### config.mk
export PLATFORM = ihp-sg13g2
export DESIGN_NAME = spi_sniff_deserializer
export DESIGN_NICKNAME = d
export VERILOG_FILES = /design/src/rtl/spi_sniff_deserializer.sv
export SDC_FILE = /design/constraint.sdc
export NUM_CORES = 1
export LEC_CHECK = 0
export BUFFER_PORTS_ARGS = -buffer_cell sg13g2_buf_2
export CAP_MARGIN = 20
export CORE_AREA = 20 20 239 264
export CTS_CLUSTER_DIAMETER = 30
export DETAILED_ROUTE_END_ITERATION = 16
export DIE_AREA = 0 0 259 284
export MAX_ROUTING_LAYER = Metal4
export SLEW_MARGIN = 15
export SYNTH_ARGS = -nofsm -noshare
export SYNTH_HDL_FRONTEND = slang
export SYNTH_SLANG_ARGS = --single-unit
### constraint.sdc
create_clock -name clk -period 2.1 [get_ports clk]
set_input_delay 0.63 -clock clk [delete_from_list [all_inputs] [get_ports clk]]
set_output_delay 0.63 -clock clk [all_outputs]
set_load 0.005 [all_outputs]
### src/rtl/spi_sniff_deserializer.sv
// spi_sniff_deserializer: passive SPI (mode 0, MSB first) sniffer. It oversamples the
// tapped bus in the clk domain, splits each CS frame into DATA_W-bit words tagged with a
// channel index, and queues them in a show-ahead FIFO drained over a valid/ready stream.
// Optional build macro SPI_WORD_TIMEOUT_EN: a partial word whose SCK stalls for
// TIMEOUT_CYC cycles is aborted (frame_err), and the rest of that frame is ignored.
module spi_sniff_deserializer #(
  parameter int DATA_W      = 16,
  parameter int NUM_CH      = 3,
  parameter int FIFO_DEPTH  = 8,
  parameter int TIMEOUT_CYC = 256,
  localparam int CW = (NUM_CH > 1) ? $clog2(NUM_CH) : 1,
  localparam int LW = $clog2(FIFO_DEPTH) + 1
) (
  input  logic              clk,
  input  logic              rst_n,
  input  logic              spi_sck,
  input  logic              spi_cs_n,
  input  logic              spi_miso,
  output logic [DATA_W-1:0] m_data,
  output logic [CW-1:0]     m_chan,
  output logic              m_valid,
  input  logic              m_ready,
  output logic [LW-1:0]     fifo_level,
  output logic              overflow,
  input  logic              ovf_clr,
  output logic              frame_err
);

  localparam int BW = $clog2(DATA_W);
  localparam int PW = $clog2(FIFO_DEPTH);
  localparam int EW = DATA_W + CW;
  localparam logic [BW-1:0] BIT_LAST = BW'(DATA_W - 1);
  localparam logic [CW-1:0] CH_LAST  = CW'(NUM_CH - 1);

  // Reject unusable parameter sets at elaboration time.
  if (FIFO_DEPTH < 2 || (FIFO_DEPTH & (FIFO_DEPTH - 1)) != 0) begin : g_bad_depth
    $error("FIFO_DEPTH must be a power of 2 and >= 2");
  end
  if (DATA_W < 2 || NUM_CH < 1 || TIMEOUT_CYC < 1) begin : g_bad_param
    $error("DATA_W >= 2, NUM_CH >= 1, TIMEOUT_CYC >= 1 required");
  end

  // S_WAIT is the reset state: any frame already in flight is skipped until CS goes high.
  typedef enum logic [1:0] {S_WAIT, S_IDLE, S_SHIFT, S_ABORT} state_t;

  logic [2:0] sck_q;
  logic [1:0] cs_q, miso_q;
  logic       sck_e, cs_n_s, miso_s;

  state_t            state_q, state_d;
  logic [BW-1:0]     bit_q, bit_d;
  logic [CW-1:0]     wcnt_q, wcnt_d;
  logic [DATA_W-2:0] sreg_q, sreg_d;
  logic [DATA_W-1:0] word;
  logic              wr_en;

  logic [EW-1:0] mem_q [FIFO_DEPTH];
  logic [EW-1:0] last_q;
  logic [PW-1:0] wp_q, rp_q;
  logic [LW-1:0] level_q;
  logic          ovf_q, full, push, pop, drop;

`ifdef SPI_WORD_TIMEOUT_EN
  localparam int TW = $clog2(TIMEOUT_CYC + 1);
  localparam logic [TW-1:0] TMO_MAX = TW'(TIMEOUT_CYC);
  logic [TW-1:0] tmo_q, tmo_d;
`endif

  assign sck_e  = sck_q[1] & ~sck_q[2];
  assign cs_n_s = cs_q[1];
  assign miso_s = miso_q[1];
  assign word   = {sreg_q, miso_s};

  // Two-flop synchronisers; the third SCK flop provides rising-edge detect.
  always_ff @(posedge clk or negedge rst_n) begin
    if (!rst_n) begin
      sck_q  <= '0;
      cs_q   <= '0;
      miso_q <= '0;
    end else begin
      sck_q  <= {sck_q[1:0], spi_sck};
      cs_q   <= {cs_q[0], spi_cs_n};
      miso_q <= {miso_q[0], spi_miso};
    end
  end

  // Deserializer state register.
  always_ff @(posedge clk or negedge rst_n) begin
    if (!rst_n) begin
      state_q <= S_WAIT;
      bit_q   <= '0;
      wcnt_q  <= '0;
      sreg_q  <= '0;
`ifdef SPI_WORD_TIMEOUT_EN
      tmo_q   <= '0;
`endif
    end else begin
      state_q <= state_d;
      bit_q   <= bit_d;
      wcnt_q  <= wcnt_d;
      sreg_q  <= sreg_d;
`ifdef SPI_WORD_TIMEOUT_EN
      tmo_q   <= tmo_d;
`endif
    end
  end

  // Next state: shift on SCK rise, emit the word on its last bit, abort partial words.
  always_comb begin
    state_d = state_q;
    bit_d   = bit_q;
    wcnt_d  = wcnt_q;
    sreg_d  = sreg_q;
    wr_en   = 1'b0;
`ifdef SPI_WORD_TIMEOUT_EN
    tmo_d   = '0;
`endif
    case (state_q)
      S_WAIT: begin
        bit_d  = '0;
        wcnt_d = '0;
        if (cs_n_s) state_d = S_IDLE;
      end
      S_IDLE: begin
        bit_d  = '0;
        wcnt_d = '0;
        if (!cs_n_s) state_d = S_SHIFT;
      end
      S_SHIFT: begin
        if (sck_e) begin
          sreg_d = word[DATA_W-2:0];
          if (bit_q == BIT_LAST) begin
            wr_en  = 1'b1;
            bit_d  = '0;
            wcnt_d = (wcnt_q == CH_LAST) ? '0 : wcnt_q + 1'b1;
          end else begin
            bit_d = bit_q + 1'b1;
          end
        end
`ifdef SPI_WORD_TIMEOUT_EN
        tmo_d = sck_e ? '0 : ((tmo_q == TMO_MAX) ? tmo_q : tmo_q + 1'b1);
`endif
        // A CS rise coinciding with the final bit still lands the word (bit_d is 0).
        if (cs_n_s) state_d = (bit_d == '0) ? S_IDLE : S_ABORT;
`ifdef SPI_WORD_TIMEOUT_EN
        else if (!sck_e && tmo_q == TMO_MAX && bit_q != '0) state_d = S_ABORT;
`endif
      end
      S_ABORT: begin
        bit_d   = '0;
        wcnt_d  = '0;
        state_d = cs_n_s ? S_IDLE : S_WAIT;
      end
      default: state_d = S_WAIT;
    endcase
  end

  assign frame_err = (state_q == S_ABORT);

  assign full = (level_q == LW'(FIFO_DEPTH));
  assign pop  = m_valid & m_ready;
  assign push = wr_en & (~full | pop);
  assign drop = wr_en & full & ~pop;

  // FIFO storage; entries are only read once written, so no reset needed.
  always_ff @(posedge clk) begin
    if (push) mem_q[wp_q] <= {word, wcnt_q};
  end

  // FIFO pointers, level, sticky overflow and the last-popped hold register.
  always_ff @(posedge clk or negedge rst_n) begin
    if (!rst_n) begin
      wp_q    <= '0;
      rp_q    <= '0;
      level_q <= '0;
      ovf_q   <= 1'b0;
      last_q  <= '0;
    end else begin
      if (push) wp_q <= wp_q + 1'b1;
      if (pop) begin
        rp_q   <= rp_q + 1'b1;
        last_q <= mem_q[rp_q];
      end
      level_q <= level_q + LW'(push) - LW'(pop);
      ovf_q   <= drop | (ovf_q & ~ovf_clr);
    end
  end

  assign m_valid           = (level_q != '0);
  assign {m_data, m_chan}  = m_valid ? mem_q[rp_q] : last_q;
  assign fifo_level        = level_q;
  assign overflow          = ovf_q;

endmodule

==> flow_summary.yaml, run 1 <==
power_and_ir_drop:
  irDropWorstVdd_mv: 6.375
  p_seq_frac: 0.366
  switching_share: 0.1740
  leakage_nw: 2060
  combPwrFrac: 0.120
  clock_power_share: 0.514
  internal-power_mw: 12.34
  power_mw: 14.94
  powerDensity_nw_per_um2: 666.8
  p_sw_mw: 2.599
clock_network:
  h-tree-depth: 4
  clockBufferDepth: 3
  clk_pin_slew_ns: 0.02
  numCtsBuffers: 77
  cts_tree: "done"
  clock_latency_ns: 0.38
  cts-root-buf: "buf_8"
  cts_sinks: 203
detailed_routing:
  via_per_inst: 5.786
  drtIter0Drc: 194
  drtAntennaViolNets: 0
  drt_wl_total_um: 27920
  dr.pass1.iters: 4
  avgRoutedWirePerCell_um: 30.44
  drc: 0
  vias: 5306
synthesis:
  ys_seq_area_frac: 0.5801
  synth.area.top_cells: "dfrbpq_1 (58%), mux2_1 (22%), mux4_1 (8.0%)"
  yosysTopAreaCell: "dfrbpq_1"
  avgSynthCellArea_sq_um: 27.97
  ys.warnings.count: 1
  yosys_register_bits: 203
  ys.flop_type: "dfrbpq_1"
  synth_top_area_share: 0.5801
  synth_cell_type_count: 36
  postSynthCellCount: 613
  netlist_area_sq_um: 17140
setup_path:
  crit_required_ns: 1.47
  cp-endpoint: "m_data[14]"
  crit_start: "rp_q[1]"
  critPathKind: "flip-flop to output pin"
  reg2reg_from: "bit_q[1]"
  reg2reg_to: "mem_q[3][15]"
  r2r_cells: 7
  critPathCaptureType: "output pin"
  r2r_slack_ns: 0.40
  worst_ep_arrival_time_ns: 1.42
  worstSetupStartpointType: "flip-flop"
  crit_path_max_fanout: 8
layout:
  area_growth_pct: 30.72
  fin_nets: 890
  layout_common_cells: "mux2_1 (205), dfrbpq_1 (201), tiehi (144)"
  drive_gt1_frac: 0.2017
  layout.cells.non_filler: 917
  stdcell_area_sq_um: 22410
  layout_commonest_cell: "mux2_1"
  diodes: 0
sta:
  rsz0062_at_grt: "true"
  fin_ws_ns: 0.04513
  tightest_slew_ns: 0.3972
  drv_slew: 0
  setup_viol: 0
  drv_fanout: 1
  period_share: 0.9785
  fmax_mhz: 486.6
  skew_ns: 0.006476
  slew_headroom: 0.8416
  hold_violations: 0
  finalCriticalPeriod_ns: 2.055
global_route:
  grt_pass1_wl_um: 43390
  antenna_found_initial: 0
  track_usage: 0.07128
  grt.overflow.total: 0
  grt_pass1_vias: 6053
  grt_max_degree: 17
hold_path:
  worstHoldPathType: "flip-flop to flip-flop"
  holdPathStages: 0
floorplanning:
  die_h_um: 284
  io_pins: 32
  die_area_sq_um: 73560
  die_w_um: 259
  initial_core_util: 0.3296
  n_tap_cell: 0
  rows: 63
  fp.coreArea_sq_um: 52010
run:
  cap_violations: 0
placed_design:
  gp_congestion: 0.5874
  dp_hpwl_um: 19160
  place_ws_ns: 0.2743
  numPortBuffers: 31
  placed_cells: 799
  post_dp_cell_area_sq_um: 18320
status:
  violations: "fanout limit"
  status: "finished, violations left"
==> worst max-delay path: stages, from the launching register on <==
cell	delay, ns
dfrbpq_2	0.27
buf_1	0.17
mux4_1	0.26
mux2_1	0.15
mux2_1	0.13
buf_2	0.08
==> power groups by stage <==
stage	Combinational [mW]	Clock (mW)	Sequential, mW
finish	1.79	7.68	5.47
global route	1.88	7.93	5.48
CTS	1.73	7.74	5.47
detailed placement	1.69	0	5.51
global placement	1.69	0	5.51
floorplan	1.40	0	5.42
==> stage by stage <==
step                      utilization  TNS (ns)  hold slack (ns)
final                          0.4309         0           0.1904
after CTS                      0.4294         0           0.1906
after floorplan                     -         0           0.1836
after detailed placement       0.3522         0           0.1842
after global placement         0.3522         0           0.1846
after global routing           0.4309   -0.1681           0.1922
==> synth_stat cells (5+ instances only) <==
cell / n
and2_1: 5
buf_1: 34
buf_2: 8
buf_4: 7
buf_8: 15
dfrbpq_1: 203
mux2_1: 206
mux2_2: 9
mux4_1: 36
nand2_1: 7
nand2b_1: 5
nand3_1: 7
nand4_1: 7
nor2_1: 11
nor4_2: 6
o21ai_1: 6
xnor2_1: 6
==> flip-flops by register name (all words and copies together), names as in the netlist <==
name	flops
last_q	18
wcnt_q	2
miso_q	2
overflow	1
cs_q	2
state_q	2
bit_q	4
wp_q	3
sck_q	3
rp_q	3
fifo_level	4
mem_q	144
sreg_q	15
==> timing repair <==
action / CTS / global route
endpoints found under the setup margin: 18 / 18
pin swaps: 1 / 1
gates resized for setup: 6 / 9
hold buffers: 0 / 0
setup buffers: 3 / 2
==> worst min path at each step <==
stage	startpoint	end	slack, ns
6_report	sck_q[0]	sck_q[1]	0.19
5_1_grt	sck_q[0]	sck_q[1]	0.19
4_1_cts	sck_q[0]	sck_q[1]	0.19
3_5_place_dp	sck_q[0]	sck_q[1]	0.18
3_3_place_gp	sck_q[0]	sck_q[1]	0.18
2_1_floorplan	cs_q[0]	cs_q[1]	0.18
==> routing by layer <==
| metal | vias to the layer above | wire length, um | track usage |
|---|---|---|---|
| Metal2 | 2428 | 15390 | 0.1245 |
| Metal1 | 2864 | - | - |
| Metal4 | 0 | 70 | 0 |
| Metal3 | 14 | 12460 | 0.08583 |
| Metal5 | - | 0 | - |
==> logic make-up (layout without fill, tap and decap cells) <==
kind of cell,after synthesis,after routing,share of synthesized area
buffers and inverters,71,232,0.05440
other,1,144,0.0004233
AO/OA/AOI/OAI,14,14,0.008464
XOR/XNOR,10,10,0.008467
AND/OR/NAND/NOR,63,63,0.03969
flip-flops,203,203,0.5801
multiplexers,251,251,0.3085
==> cell type report <==
cell class | instances | area, sq um
clock inverter | 26 | 176.0
timing repair buffer | 115 | 1163
sequential | 203 | 9948
multi-input combinational | 338 | 6263
clock buffer | 87 | 3794
tie | 144 | 1045
fill | 2879 | 29600
inverter | 4 | 21.77
No activity file was read; power rests on OpenSTA's default activity.
==> run 2: changes to the inputs <==
--- a/config.mk
+++ b/config.mk
@@ -7,10 +7,10 @@
 export LEC_CHECK = 0
 export BUFFER_PORTS_ARGS = -buffer_cell sg13g2_buf_2
 export CAP_MARGIN = 20
-export CORE_AREA = 20 20 239 264
+export CORE_AREA = 20 20 233 257
 export CTS_CLUSTER_DIAMETER = 30
 export DETAILED_ROUTE_END_ITERATION = 16
-export DIE_AREA = 0 0 259 284
+export DIE_AREA = 0 0 253 277
 export MAX_ROUTING_LAYER = Metal4
 export SLEW_MARGIN = 15
 export SYNTH_ARGS = -nofsm -noshare
==> run 2 against run 1 <==
Compared with the run above: the flow still finishes with violations (fanout limit); clock-buffer cell count is 2 lower; sequential power barely moved; critical endpoint is now m_data[4]; setup slack better by 0.023 ns; final area is 0.49% higher; largest power group unchanged; register-to-register slack got worse by 0.12 ns; sequential share of layout area down 0.21 points; via count increased by 0.17%; core utilization grew 2.8 points.
==> flow_summary.yaml, run 2 (synthesized netlist as in run 1, its figures left out) <==
status:
  status: "finished, violations left"
  violations: "fanout limit"
sta:
  tightest_slew_ns: 0.7379
  finalCriticalPeriod_ns: 2.032
  tns_ns: 0
  fin_ws_ns: 0.06771
  hold_violations: 0
  period_share: 0.9678
  drv_fanout: 1
  skew_ns: 0.01249
  slew_headroom: 0.7057
  setup_viol: 0
  fmax_mhz: 492.1
  drv_slew: 0
  rsz0062_at_grt: "true"
clock_network:
  h-tree-depth: 4
  numCtsBuffers: 77
  cts-root-buf: "buf_8"
  cts_tree: "done"
  clock_latency_ns: 0.39
  clk_pin_slew_ns: 0.02
  clockBufferDepth: 3
  cts_sinks: 203
  cts.hold.buffers_added: 0
detailed_routing:
  drt_wl_total_um: 27710
  via_per_inst: 5.666
  avgRoutedWirePerCell_um: 29.54
  drtIter0Drc: 181
  drc: 0
  vias: 5315
  drtAntennaViolNets: 0
  dr.pass1.iters: 4
layout:
  fillCellCount: 2642
  multiInputGateArea_sq_um: 6271
  fin_nets: 904
  layout_common_cells: "mux2_1 (200), dfrbpq_1 (200), tiehi (144)"
  drive_gt1_frac: 0.2068
  largestRegisters: "mem_q: 144 flops, last_q: 18 flops, sreg_q: 15 flops"
  largest_reg_flops: 144
  diodes: 0
  area_growth_pct: 31.36
  top_register: "mem_q"
  stdcell_area_sq_um: 22520
  seqCellArea_sq_um: 9950
  final_util: 0.4593
placed_design:
  dp_hpwl_um: 19080
  place_ws_ns: 0.09322
  numPortBuffers: 31
  post_dp_cell_area_sq_um: 18260
  gp_congestion: 0.5930
setup_path:
  r2r_cells: 6
  worst_ep_arrival_time_ns: 1.40
  critPathCaptureType: "output pin"
  worstSetupStartpointType: "flip-flop"
  crit_path_max_fanout: 8
  crit_required_ns: 1.47
  critPathKind: "flip-flop to output pin"
global_route:
  grt.overflow.total: 0
  grt_pass1_vias: 5998
  grt_max_degree: 17
  antenna_found_initial: 0
  grt_pass1_wl_um: 42600
  track_usage: 0.07407
floorplanning:
  die_h_um: 277
  die_w_um: 253
  io_pins: 32
  fp.coreArea_sq_um: 49030
  n_tap_cell: 0
  initial_core_util: 0.3497
  rows: 61
  die_area_sq_um: 70080
power_and_ir_drop:
  powerDensity_nw_per_um2: 661.2
  irDropWorstVdd_mv: 6.782
  power_mw: 14.89
  leakage_nw: 1862
run:
  cap_violations: 0
hold_path:
  holdPathStages: 0
  worstHoldPathType: "flip-flop to flip-flop"
run 2: routing by layer:
metal	up-vias	global-route usage	wire length, um
Metal3	22	0.08678	12290
Metal1	2906	-	-
Metal2	2387	0.1317	15320
Metal4	0	0	103
Metal5	-	-	0
run 2: layout make-up:
| type | count | area share |
|---|---|---|
| clock buffer | 85 | 0.1664 |
| clock inverter | 35 | 0.01007 |
| inverter | 4 | 0.0009668 |
| multi-input combinational | 338 | 0.2784 |
| sequential | 203 | 0.4418 |
| tie | 144 | 0.04641 |
| timing repair buffer | 129 | 0.05591 |
run 2: timing repair:
item,CTS,global route
resized for setup,15,13
endpoints found under the setup margin,18,18
setup buffers,4,10
pin swaps,1,0
run 2: report_power, final:
| part | internal, mW | switching [mW] |
|---|---|---|
| Combinational | 1.18 | 0.611 |
| Clock | 5.75 | 1.89 |
| Sequential | 5.37 | 0.0927 |
| Total | 12.3 | 2.59 |
run 2: worst paths after layout:
kind | slack [ns] | end | from
max in group asynchronous | 1.11 | sreg_q[8] | rst_n
worst max register to register | 0.28 | mem_q[4][7] | bit_q[1]
min in group asynchronous | 0.52 | sreg_q[0] | rst_n
worst min-delay path | 0.19 | miso_q[1] | miso_q[0]
worst min register to register | 0.19 | miso_q[1] | miso_q[0]
worst max-delay path | 0.07 | m_data[4] | rp_q[1]
run 2: worst max-delay path: stages, from the launching register on:
cell and delay (ns):
dfrbpq_2 0.20, buf_2 0.10, buf_8 0.11, mux4_1 0.23, mux2_2 0.16, mux2_1 0.13, buf_2 0.08
run 2: metrics by stage:
stage,instances,hold WS (ns)
floorplan,756,0.1836
global placement,805,0.1855
detailed placement,805,0.1863
CTS,929,0.1893
global route,938,0.1924
finish,938,0.1904
